[config.mk]
export PLATFORM = ihp-sg13g2
export DESIGN_NAME = ps2_led_host_ctrl
export DESIGN_NICKNAME = d
export VERILOG_FILES = /design/src/rtl/ps2_led_host_ctrl.sv
export SDC_FILE = /design/constraint.sdc
export NUM_CORES = 1
export LEC_CHECK = 0
export ABC_CLOCK_PERIOD_IN_PS = 2000
export BUFFER_PORTS_ARGS = -buffer_cell sg13g2_buf_2
export CAP_MARGIN = 10
export CELL_PAD_IN_SITES_DETAIL_PLACEMENT = 0
export CELL_PAD_IN_SITES_GLOBAL_PLACEMENT = 1
export CORE_MARGIN = 20
export CORE_UTILIZATION = 43
export DETAILED_ROUTE_END_ITERATION = 6
export GPL_ROUTABILITY_DRIVEN = 1
export GPL_TIMING_DRIVEN = 1
export PLACE_DENSITY_LB_ADDON = 0.1
export SETUP_SLACK_MARGIN = 0.15
export SYNTH_ARGS = -nofsm -noshare
export SYNTH_HDL_FRONTEND = slang
export SYNTH_SLANG_ARGS = --single-unit
[constraint.sdc]
create_clock -name clk_50mhz -period 2 [get_ports clk_50mhz]
set_input_delay 0.2 -clock clk_50mhz [delete_from_list [all_inputs] [get_ports clk_50mhz]]
set_output_delay 0.2 -clock clk_50mhz [all_outputs]
set_load 0.01 [all_outputs]
[src/rtl/ps2_led_host_ctrl.sv]
// PS/2 host-to-device LED command sequencer: sends 0xED then the LED byte and waits for 0xFA.
// Optional `LOCK_KEY_TRACK_EN adds key_code input so lock-key make codes toggle the LEDs.
module ps2_led_host_ctrl #(
    parameter int INHIBIT_CYCLES = 5000,
    parameter int BIT_TIMEOUT    = 750000,
    parameter int ACK_TIMEOUT    = 1000000,
    parameter int MAX_RETRY      = 2
) (
    input  logic       clk_50mhz,
    input  logic       reset,
    input  logic       led_req,
    input  logic [2:0] led_val,
    input  logic       ps2c_in,
    input  logic       ps2d_in,
    input  logic [7:0] rx_code,
    input  logic       rx_valid,
`ifdef LOCK_KEY_TRACK_EN
    input  logic [7:0] key_code,
`endif
    output logic       ps2c_oe,
    output logic       ps2d_oe,
    output logic       busy,
    output logic       done,
    output logic       error,
    output logic [2:0] led_state
);
    // state    | meaning
    // IDLE     | waiting for led_req / pending request
    // INHIBIT  | clock held low for INHIBIT_CYCLES
    // START    | data pulled low (start bit), clock still low
    // SEND     | shifting data/parity/stop on device falling edges
    // LINE_ACK | waiting for device to pull data low on the next edge
    // RESP     | waiting for 0xFA / 0xFE response byte
    typedef enum logic [2:0] {
        S_IDLE, S_INHIBIT, S_START, S_SEND, S_LINE_ACK, S_RESP
    } state_t;

    localparam int T_A  = (INHIBIT_CYCLES > BIT_TIMEOUT) ? INHIBIT_CYCLES : BIT_TIMEOUT;
    localparam int T_M  = (T_A > ACK_TIMEOUT) ? T_A : ACK_TIMEOUT;
    localparam int TW   = $clog2(T_M + 1);
    localparam int RW   = (MAX_RETRY < 1) ? 1 : $clog2(MAX_RETRY + 1);

    state_t state, state_nxt;
    logic [TW-1:0] timer, load_val;
    logic          timer_load, timer_tc;
    logic [3:0]    bit_idx;
    logic          tx_oe, byte_sel, bit_val;
    logic [RW-1:0] retry;
    logic          retry_max;
    logic [2:0]    val_lat, pending_val, req_val, start_val;
    logic          pending, req_any;
    logic [7:0]    cur_byte;
    logic          ps2c_s1, ps2c_s2, ps2c_q, ps2d_s1, ps2d_s2, fall_c;
    logic          start_txn, ack_fa, ack_fe, timeout;

`ifdef LOCK_KEY_TRACK_EN
    logic [2:0] shadow, key_mask;

    always_comb begin
        case (key_code)
            8'h58:   key_mask = 3'b100;
            8'h77:   key_mask = 3'b010;
            8'h7E:   key_mask = 3'b001;
            default: key_mask = 3'b000;
        endcase
        req_any = led_req | (|key_mask);
        req_val = led_req ? led_val : (shadow ^ key_mask);
    end

    always_ff @(posedge clk_50mhz) begin
        if (reset)            shadow <= 3'b000;
        else if (led_req)     shadow <= led_val;
        else if (|key_mask)   shadow <= shadow ^ key_mask;
    end
`else
    always_comb begin
        req_any = led_req;
        req_val = led_val;
    end
`endif

    always_ff @(posedge clk_50mhz) begin
        if (reset) begin
            ps2c_s1 <= 1'b1; ps2c_s2 <= 1'b1; ps2c_q <= 1'b1;
            ps2d_s1 <= 1'b1; ps2d_s2 <= 1'b1;
        end else begin
            ps2c_s1 <= ps2c_in; ps2c_s2 <= ps2c_s1; ps2c_q <= ps2c_s2;
            ps2d_s1 <= ps2d_in; ps2d_s2 <= ps2d_s1;
        end
    end

    always_comb begin
        fall_c    = ps2c_q & ~ps2c_s2;
        timer_tc  = (timer == '0);
        retry_max = (retry == RW'(MAX_RETRY));
        cur_byte  = byte_sel ? {5'b00000, val_lat} : 8'hED;
        if (bit_idx < 4'd8)       bit_val = cur_byte[bit_idx[2:0]];
        else if (bit_idx == 4'd8) bit_val = ~^cur_byte;
        else                      bit_val = 1'b1;
        start_txn = (state == S_IDLE) && (req_any || pending);
        start_val = req_any ? req_val : pending_val;
        ack_fa    = rx_valid && (rx_code == 8'hFA);
        ack_fe    = rx_valid && (rx_code == 8'hFE);
        timeout   = 1'b0;
        case (state)
            S_SEND:     timeout = timer_tc && !fall_c;
            // a high data line on the ack edge is handled like a lost device
            S_LINE_ACK: timeout = fall_c ? ps2d_s2 : timer_tc;
            S_RESP:     timeout = timer_tc && !ack_fa && !ack_fe;
            default:    timeout = 1'b0;
        endcase
    end

    always_ff @(posedge clk_50mhz) begin
        if (reset) state <= S_IDLE;
        else       state <= state_nxt;
    end

    always_comb begin
        state_nxt = state;
        if (timeout) begin
            state_nxt = retry_max ? S_IDLE : S_INHIBIT;
        end else begin
            case (state)
                S_IDLE:     if (start_txn) state_nxt = S_INHIBIT;
                S_INHIBIT:  if (timer_tc) state_nxt = S_START;
                S_START:    state_nxt = S_SEND;
                S_SEND:     if (fall_c && bit_idx == 4'd9) state_nxt = S_LINE_ACK;
                S_LINE_ACK: if (fall_c) state_nxt = S_RESP;
                S_RESP: begin
                    if (ack_fa)      state_nxt = byte_sel ? S_IDLE : S_INHIBIT;
                    else if (ack_fe) state_nxt = S_INHIBIT;
                end
                default:    state_nxt = S_IDLE;
            endcase
        end
    end

    always_comb begin
        busy    = (state != S_IDLE);
        ps2c_oe = (state == S_INHIBIT) || (state == S_START);
        ps2d_oe = (state == S_START) || ((state == S_SEND) && tx_oe);
    end

    // timer reloads on every state entry and on each clock edge while sending
    always_comb begin
        timer_load = (state_nxt != state) || ((state == S_SEND) && fall_c);
        case (state_nxt)
            S_INHIBIT:          load_val = TW'(INHIBIT_CYCLES - 1);
            S_SEND, S_LINE_ACK: load_val = TW'(BIT_TIMEOUT - 1);
            S_RESP:             load_val = TW'(ACK_TIMEOUT - 1);
            default:            load_val = '0;
        endcase
    end

    always_ff @(posedge clk_50mhz) begin
        if (reset) begin
            timer       <= '0;
            bit_idx     <= 4'd0;
            tx_oe       <= 1'b0;
            byte_sel    <= 1'b0;
            retry       <= '0;
            val_lat     <= 3'b000;
            pending     <= 1'b0;
            pending_val <= 3'b000;
            led_state   <= 3'b000;
            done        <= 1'b0;
            error       <= 1'b0;
        end else begin
            if (timer_load)     timer <= load_val;
            else if (!timer_tc) timer <= timer - TW'(1);

            done  <= (state == S_RESP) && ack_fa && byte_sel;
            error <= timeout && retry_max;

            if (state == S_START) begin
                bit_idx <= 4'd0;
                tx_oe   <= 1'b1;
            end else if ((state == S_SEND) && fall_c) begin
                bit_idx <= bit_idx + 4'd1;
                tx_oe   <= ~bit_val;
            end

            if (start_txn) begin
                val_lat  <= start_val;
                byte_sel <= 1'b0;
                retry    <= '0;
            end else if (timeout && !retry_max) begin
                retry    <= retry + RW'(1);
                byte_sel <= 1'b0;
            end else if ((state == S_RESP) && ack_fa && !byte_sel) begin
                byte_sel <= 1'b1;
            end

            if ((state == S_RESP) && ack_fa && byte_sel) led_state <= val_lat;

            if (start_txn) begin
                pending <= 1'b0;
            end else if (req_any) begin
                pending     <= 1'b1;
                pending_val <= req_val;
            end
        end
    end
endmodule

After elaboration in Yosys (flattened, before gate mapping)
Cells that the tools add are included.
Operators by class
  equal/unequal tests: 16
  add/sub/neg operators: 3
  muxes and demuxes: 23
  order comparisons: 2
  bitwise operators: 3
  reductions and logical operators: 32
Operator list (count)
  20-bit case mux with 3 select lines: 1
  20-bit 2-to-1 mux: 2
  3-bit 2-to-1 mux: 8
  20-bit zero test: 1
  20-bit by 1-bit subtractor with 20-bit output, second input constant: 1
  3-bit case mux with 6 select lines: 1
  8-bit == test, second input constant: 2
  1-bit logical AND: 14
  3-bit == test, second input constant: 4
  3-bit by 2-bit == test with 1-bit output, second input constant: 3
  4-bit == test, second input constant: 2
  1-bit 2-to-1 mux: 8
  8-bit 2-to-1 mux: 1
  8-bit XNOR reduction: 1
  3-bit by 1-bit == test with 1-bit output, second input constant: 2
  2-bit OR reduction: 3
  1-bit zero test: 5
  4-bit by 1-bit adder with 4-bit output, second input constant: 1
  1-bit logical OR: 4
  3-bit by 4-bit less-than comparator with 1-bit output, second input constant: 1
  4-bit less-than comparator, second input constant: 1
  1-bit binary-select mux with 3-bit select: 1
  3-bit zero test: 1
  3-bit inequality test: 1
  9 further kinds: 10
Word-level totals
  logic and storage cells: 96
  input port bits: 17
  register bits after elaboration: 48
  output and inout port bits: 8

Longest topological paths before layout
Gate-level depths: netlist of the first run.
  word-level depth: 11
  depth in mapped cells: 10
  mapped depth without buffers: 8

Worst setup path before layout of the first run
OpenSTA, ideal clock, no wires.
  path type: register to register
  start: register timer[0]
  end: register timer[16]
  path slack: 0.140 ns
  setup time: 0.129 ns
  data required time: 1.871 ns
  path buffers: 1
  arrival time: 1.730 ns
  period minus slack after synthesis: 1.860 ns
  cell stages (with the launch flop): 10
  cells stage by stage: dfrbpq_1 > or4_1 > nor4_2 > a221oi_1 > nor4_2 > mux2_1 > o21ai_1 > or2_1 > buf_1 > o21ai_1
On the way
  word-level cells in the longest chain between the ends: 9
  elaborated cells on any way between the ends: 21
  those cells by class: add/sub: 1; eq/ne: 6; mux: 8; reduce/logical: 6
RTL lines
  start, declared: RTL line 44  | logic [TW-1:0] timer, load_val;
  start signal, assigned: RTL line 170  | if (timer_load) timer <= load_val;
  start signal, assigned: RTL line 171  | else if (!timer_tc) timer <= timer - TW'(1);
  20-bit zero test: RTL line 94  | timer_tc = (timer == '0);
  1-bit logical AND (2 in series): RTL line 109  | S_RESP: timeout = timer_tc && !ack_fa && !ack_fe;
  1-bit case mux with 3 select lines: RTL line 105  | case (state)
  3-bit 2-to-1 mux: RTL line 121  | if (timeout) begin
  3-bit by 2-bit == test with 1-bit output / 3-bit == test (equally long branches): RTL line 148  | case (state_nxt)
  2-bit OR reduction: RTL line 148
  20-bit case mux with 3 select lines: RTL line 148
  20-bit 2-to-1 mux: RTL line 170
Several ways; a longest one is shown, not always the timed one. The select of a mux whose other input is x is not followed.
A chain may end at the register's enable or synchronous reset.

Worst setup path in the final report of the first run
  start: register timer[3]
  end: register timer[0]
On the way
  word-level cells in the longest chain between the ends: 9
  elaborated cells on any way between the ends: 19
  those cells by class: eq/ne: 6; mux: 7; reduce/logical: 6
RTL lines (RTL line)
  20-bit zero test (*): 94
  1-bit logical AND (2 in series): 109
  1-bit case mux with 3 select lines: 105
  3-bit 2-to-1 mux: 121
  3-bit by 2-bit == test with 1-bit output / 3-bit == test (equally long branches): 148
  2-bit OR reduction: 148
  20-bit case mux with 3 select lines: 148
  20-bit 2-to-1 mux: 170
Mark *: on every way between the ends. The rest lies on a longest branch, timed or not.

==> results of run 1 <==
[kinds of logic (layout without fill, tap and decap cells)]
| kind of cell | after synthesis | after routing | share of synthesized area |
|---|---|---|---|
| XOR/XNOR | 18 | 18 | 0.05281 |
| AO/OA/AOI/OAI | 68 | 68 | 0.1342 |
| flip-flops | 48 | 48 | 0.4753 |
| buffers and inverters | 22 | 85 | 0.03007 |
| AND/OR/NAND/NOR | 155 | 155 | 0.2879 |
| multiplexers | 5 | 5 | 0.01834 |
| other | 1 | 48 | 0.001467 |
[layout make-up]
class,count,share of cell area
Clock buffer,9,0.02219
Inverter,11,0.01017
Multi-Input combinational cell,246,0.4160
Sequential cell,48,0.3997
Tie cell,48,0.05917
Timing Repair Buffer,65,0.09276
[what timing repair did]
| action | CTS | global route |
|---|---|---|
| endpoints found under the setup margin | 19 | 22 |
| resized for setup | 3 | 5 |
| setup buffers | 2 | 14 |
| pin swaps | 2 | 9 |
[registers in the layout, summed over array words and instances (netlist names), 2 cells and up]
| register | count |
|---|---|
| bit_idx | 4 |
| led_state | 3 |
| pending_val | 3 |
| retry | 2 |
| state | 3 |
| timer | 20 |
| val_lat | 3 |
[worst min path at each step]
stage	endpoint	slack, ns	depth (start not counted)
final	ps2c_s1	0.14	2
after global placement	ps2d_s2	0.27	1
after detailed placement	ps2d_s2	0.28	1
after CTS	ps2c_s1	0.12	2
after global routing	ps2d_s1	0.11	2
after floorplan	ps2c_s2	0.27	1
[worst max-delay path: cells and delay by family, from the launching register on]
| family | cells | cell delay, ns |
|---|---|---|
| AND/OR/NAND/NOR | 4 | 0.71 |
| AO/OA/AOI/OAI | 3 | 0.33 |
| buffers and inverters | 2 | 0.27 |
| flip-flops | 1 | 0.19 |
| multiplexers | 1 | 0.17 |
[stage by stage]
step	hold WS, ns	power [mW]	setup WS, ns
6_report	0.1362	3.273	0.2043
5_1_grt	0.1142	3.455	0.07346
4_1_cts	0.1229	3.200	0.1528
3_5_place_dp	0.2795	2.806	0.08939
3_3_place_gp	0.2692	2.808	0.1199
2_1_floorplan	0.2665	2.490	0.1629
[Yosys cell counts]
master     n  area share
dfrbpq_1  48        0.48
a21oi_1   29       0.053
nor2_1    29       0.043
o21ai_1   28       0.051
nand2_1   21       0.031
nor3_1    19       0.035
nand2b_1  18       0.033
nor2b_1   14       0.026
or2_1     12       0.022
inv_1     11       0.012
buf_1      9       0.013
nand3_1    9       0.017
xnor2_1    9       0.026
xor2_1     9       0.026
nand3b_1   7       0.018
a221oi_1   6       0.018
nor4_1     6       0.013
and2_1     5      0.0092
mux2_1     5       0.018
nand4_1    4      0.0088
or3_1      4       0.010
a21o_1     3      0.0077
or4_1      3      0.0088
a22oi_1    2      0.0044
nor4_2     2      0.0088
and3_1     1      0.0026
and4_1     1      0.0029
buf_2      1      0.0018
buf_4      1      0.0029
tiehi      1      0.0015
[layer usage]
layer	global-route usage	vias up
Metal2	0.1459	995
Metal5	0	-
Metal1	-	1312
Metal4	0.002354	0
Metal3	0.09291	52
[power by group]
part | switching [mW] | internal [mW]
Sequential | 0.0985 | 1.53
Clock | 0.211 | 0.166
Combinational | 0.674 | 0.590
Total | 0.983 | 2.29
[placed cells by master (no fill, tap or decap), types with 11 or more instances in the layout]
cell type | synthesis | layout
tiehi | 1 | 48
or2_1 | 12 | 11
a21oi_1 | 29 | 29
buf_1 | 9 | 32
dfrbpq_1 | 48 | 47
nor2b_1 | 14 | 14
buf_2 | 1 | 32
inv_1 | 11 | 11
nand2_1 | 21 | 21
nor2_1 | 29 | 29
nor3_1 | 19 | 19
nand2b_1 | 18 | 17
o21ai_1 | 28 | 28
==> metrics.yaml, run 1 <==
portBuffers: 24
grt_pass1_vias: 2401
dp_cells: 402
run_status: "completed"
drc: 0
fmax_mhz: 556.9
reg2reg_setup_slack_ns: 0.20
critPathLaunchType: "register"
io-pin-count: 25
cp_cell_sequence: "or4_1 > nor4_2 > buf_2 > and2_2 > a221oi_1 > mux2_1 > o21ai_1 > buf_2 > nand3_1 > o21ai_1"
grt_use_total: 0.05863
hp-class: "input port to register"
finalCritPeriodShare: 0.8979
crit_path_end_kind: "register"
final_cell_count_no_fill: 427
num_vias: 2359
r2r_start: "timer[3]"
antenna_left: 0
dieArea_um2: 21690
rr_endpoint: "timer[0]"
cts_tree: "done"
area_growth_pct: 19.00
core_area_um2: 10920
fillCellCount: 644
viasPerCell: 5.525
worst_slew_pin_slew_ns: 0.2506
power_per_cell_area_nw_per_um2: 556.0
multi_input_area_um2: 2449
reg2reg_depth: 10
period_minus_slack_ns: 1.796
hold_viol: 0
drt_first_pass_iters: 4
cpMaxStageDelayCell: "or4_1"
gp_congestion: 0.4718
placed_area_um2: 5619
crit_fanout: 6
wl_per_cell_um: 21.08
slew_viol_final: 0
first_iter_violations: 72
hp-start: "ps2c_in"
wirelength_um: 9000
cts.path.max_buffers: 2
rows: 27
die_y_um: 147.3
fanout_violations: 0
grt-ovfl-total: 0
crit_path_start: "timer[3]"
yosys_warnings: 1
synth_seq_cells: 48
utilization: 0.5389
setup_viol_count_final: 0
setup_tns_ns: 0
root_buffer: "buf_4"
grt_max_degree: 9
cts.clk_slew.worst_paths_ns: 0.05
finClkSkew_ns: 0.009487
postSynthAreaPerCell_um2: 15.61
n_tap_cell: 0
wl_metal4_um: 332
antenna_found_initial: 0
crit_arrival_ns: 1.89
ys_types: 30
drv_cap: 0
diodes: 0
max-slew-margin-rel: 0.9001
synthesis.area_um2: 4948
required_ns: 2.09
cts_sinks: 48
register_area_um2: 2353
highest_layer: "Metal4"
wl_metal3_um: 3812
metal2_length_um: 4856
grt_pass1_wl_um: 14460
yosysSeqAreaShare: 0.4753
cts_inserted_buffers: 9
rsz0062_at_grt: "true"
path_class: "register to register"
p_leak_nw: 332.6
irDropWorstVdd_mv: 5.365
hold_buffers: 0
crit_end: "timer[0]"
h-tree-depth: 3
insertion_delay_ns: 0.24
final_cell_area_um2: 5888
drive_gt1_frac: 0.1124
finalNetCount: 446
initial_core_util: 0.4529
synth_cells: 317
die_x_um: 147.3
slowest_delay_ns: 0.25
hpwl_um: 6999
Note: power is estimated with default switching activity, not from simulation.
==> run 2, diff against run 1 <==
--- a/config.mk
+++ b/config.mk
@@ -5,13 +5,14 @@
 export SDC_FILE = /design/constraint.sdc
 export NUM_CORES = 1
 export LEC_CHECK = 0
+export ABC_AREA = 1
 export ABC_CLOCK_PERIOD_IN_PS = 2000
 export BUFFER_PORTS_ARGS = -buffer_cell sg13g2_buf_2
 export CAP_MARGIN = 10
 export CELL_PAD_IN_SITES_DETAIL_PLACEMENT = 0
 export CELL_PAD_IN_SITES_GLOBAL_PLACEMENT = 1
 export CORE_MARGIN = 20
-export CORE_UTILIZATION = 43
+export CORE_UTILIZATION = 42
 export DETAILED_ROUTE_END_ITERATION = 6
 export GPL_ROUTABILITY_DRIVEN = 1
 export GPL_TIMING_DRIVEN = 1
==> metrics.yaml, run 2 <==
irDropWorstVdd_mv: 7.633  # +42%
synth_cells: 337  # +6.3%
io-pin-count: 25  # unchanged
core_area_um2: 10880  # -0.45%
viasPerCell: 5.090  # -7.9%
drc: 0  # unchanged
synthesis.area_um2: 4788  # -3.2%
cts.clk_slew.worst_paths_ns: 0.05  # about the same
rows: 27  # unchanged
initial_core_util: 0.4403  # -0.01264
drv_cap: 0  # unchanged
drt_first_pass_iters: 4  # unchanged
finClkSkew_ns: 0.007181  # -0.002306 ns
slew_viol_final: 0  # unchanged
n_tap_cell: 0  # unchanged
crit_path_start: "timer[8]"
synth_ff_type: "dfrbpq_1"
final_common_cell: "buf_1"
cts_tree: "done"
run_status: "completed"
crit_path_end_kind: "register"
antenna_left: 0  # unchanged
dieArea_um2: 21540  # -0.67%
drive_gt1_frac: 0.1828  # +0.07036
synth_top_area_share: 0.4911  # +0.01584
grt_use_total: 0.05725  # -0.001373
hp-class: "input port to register"
grt_pass1_wl_um: 14090  # -2.6%
area_growth_pct: 25.69
wirelength_um: 8891  # -1.2%
first_iter_violations: 88  # +22%
setup_viol_count_final: 0  # unchanged
grt-ovfl-total: 0  # unchanged
yosys_warnings: 1  # unchanged
worst_slew_pin_slew_ns: 0.2224  # -0.02818 ns
mostFrequentLayoutCells: "buf_1 (56), tiehi (48), inv_1 (46)"
required_ns: 2.11  # +0.02 ns
largest_reg_flops: 20  # unchanged
postSynthAreaPerCell_um2: 14.21  # -9.0%
p_leak_nw: 321.6  # -3.3%
yosys-top-cells-count: "dfrbpq_1 (48), inv_1 (48), nand2_1 (48), nor2_1 (41), a21oi_1 (31)"
antenna_found_initial: 0  # unchanged
hold_buffers: 0  # unchanged
cts.path.max_buffers: 2  # unchanged
busiest_layer: "Metal2"
die_y_um: 146.8  # -0.34%
root_buffer: "buf_4"
dp_cells: 421  # +4.7%
synth_area_leaders: "dfrbpq_1 (49%), nand2_1 (7.3%), nor2_1 (6.2%)"
grt_max_degree: 9  # unchanged
crit_fanout: 4  # -2
fanout_violations: 0  # unchanged
portBuffers: 24  # unchanged
power_per_cell_area_nw_per_um2: 616.3  # +11%
die_x_um: 146.8  # -0.34%
hold_viol: 0  # unchanged
r2r_start: "timer[8]"
fmax_mhz: 514.8  # -7.6%
gp_congestion: 0.5076  # +7.6%
max-slew-margin-rel: 0.9113  # +0.01124
insertion_delay_ns: 0.23  # about the same
final_cell_count_no_fill: 476  # +11%
use_metal2: 0.1326  # -0.01337
top_regs: "timer: 20 flops, bit_idx: 4 flops"
cts_sinks: 48  # unchanged
finalNetCount: 495  # +11%
synth_seq_cells: 48  # unchanged
metal3_usage: 0.1000  # +0.007119
fillCellCount: 662  # +2.8%
path_class: "register to register"
diodes: 0  # unchanged
num_vias: 2423  # +2.7%
h-tree-depth: 3  # unchanged
period_minus_slack_ns: 1.942  # +0.1468 ns
hpwl_um: 6540  # -6.6%
crit_arrival_ns: 2.05  # +0.16 ns
wl_per_cell_um: 18.68  # -11%
cts_inserted_buffers: 9  # unchanged
rsz0062_at_grt: "true"
finalCritPeriodShare: 0.9712  # +0.07338
synth_top_cell_by_area: "dfrbpq_1"
grt_pass1_vias: 2476  # +3.1%
utilization: 0.5534  # +0.01444
largest-register: "timer"
globalRoutemetal4Util: 0  # -0.002354
hp-start: "ps2c_in"
ys_types: 28  # -6.7%
yosysSeqAreaShare: 0.4911  # +0.01584
critPathLaunchType: "register"
==> run 2: cell count changes after synthesis, moves of 9 or more <==
cell,change
inv_1,+37
nand2_1,+27
nand2_2,+11
or2_1,-9
nor3_1,-11
nor2_1,+12
xor2_1,-9
==> run 2: critical path, stage by stage, from the launching register on <==
cell and delay [ns]:
dfrbpq_2 0.20, nand2b_2 0.12, nor2b_2 0.10, nand4_1 0.21
buf_1 0.12, buf_1 0.06, buf_1 0.06, buf_1 0.06
buf_1 0.07, buf_1 0.06, buf_1 0.06, buf_1 0.06
buf_1 0.07, buf_1 0.08, buf_1 0.07, buf_1 0.07
buf_1 0.07, buf_2 0.08, xnor2_1 0.07, nand2_1 0.07
a21oi_2 0.07
==> run 2: kinds of logic (layout without fill, tap and decap cells) <==
family,after synthesis,count (layout),synth area share
other,1,48,0.001516
and+or+nand+nor,160,160,0.2785
xor gates and xnor gates,12,12,0.03638
DFF,48,48,0.4911
AOI/OAI and AO/OA,61,61,0.1224
buffers and inverters,55,147,0.07010
==> run 2: power by group <==
| part | internal (mW) | total (mW) | switching [mW] |
|---|---|---|---|
| clock | 0.166 | 0.372 | 0.207 |
| sequential | 1.59 | 1.66 | 0.0747 |
| combinational | 0.716 | 1.67 | 0.957 |
| total | 2.47 | 3.71 | 1.24 |
==> run 2: metrics by stage <==
stage	worst slack, ns	power (mW)	area (um^2)	hold WS [ns]	TNS [ns]
finish	0.05754	3.709	6018	0.1319	0
global route	-0.01478	3.937	6018	0.1084	-0.01846
CTS	0.1734	3.458	5752	0.1217	0
detailed placement	0.03257	2.969	5418	0.2685	0
global placement	0.1413	2.965	5418	0.2556	0
floorplan	0.2735	2.685	5129	0.2526	0
==> run 2: worst paths after layout <==
kind                    end  slack, ns  depth (start not counted)
hold reg to reg     ps2c_s2       0.28                          1
setup / recovery  timer[18]       0.06                         20
setup reg to reg  timer[18]       0.06                         20
hold / removal      ps2c_s1       0.13                          2
==> run 2: cell type report <==
cell class	count	area (um^2)	area share
repair buffers	87	707.6	0.1176
tie cells	48	348.4	0.05788
flip-flops and latches	48	2364	0.3928
clock buffers	9	130.6	0.02171
inverters	51	293.9	0.04884
multi-input cells	233	2174	0.3612
==> run 2: routing by layer <==
metal   vias up  wire (um)
Metal3       33       4261
Metal4        0        151
Metal2     1050       4478
Metal1     1340          -
Metal5        -          0
==> run 2: timing repair <==
action,4_1_cts,5_1_grt
pin swaps,5,14
resized for setup,5,33
endpoints found under the setup margin,19,21
setup buffers,26,20
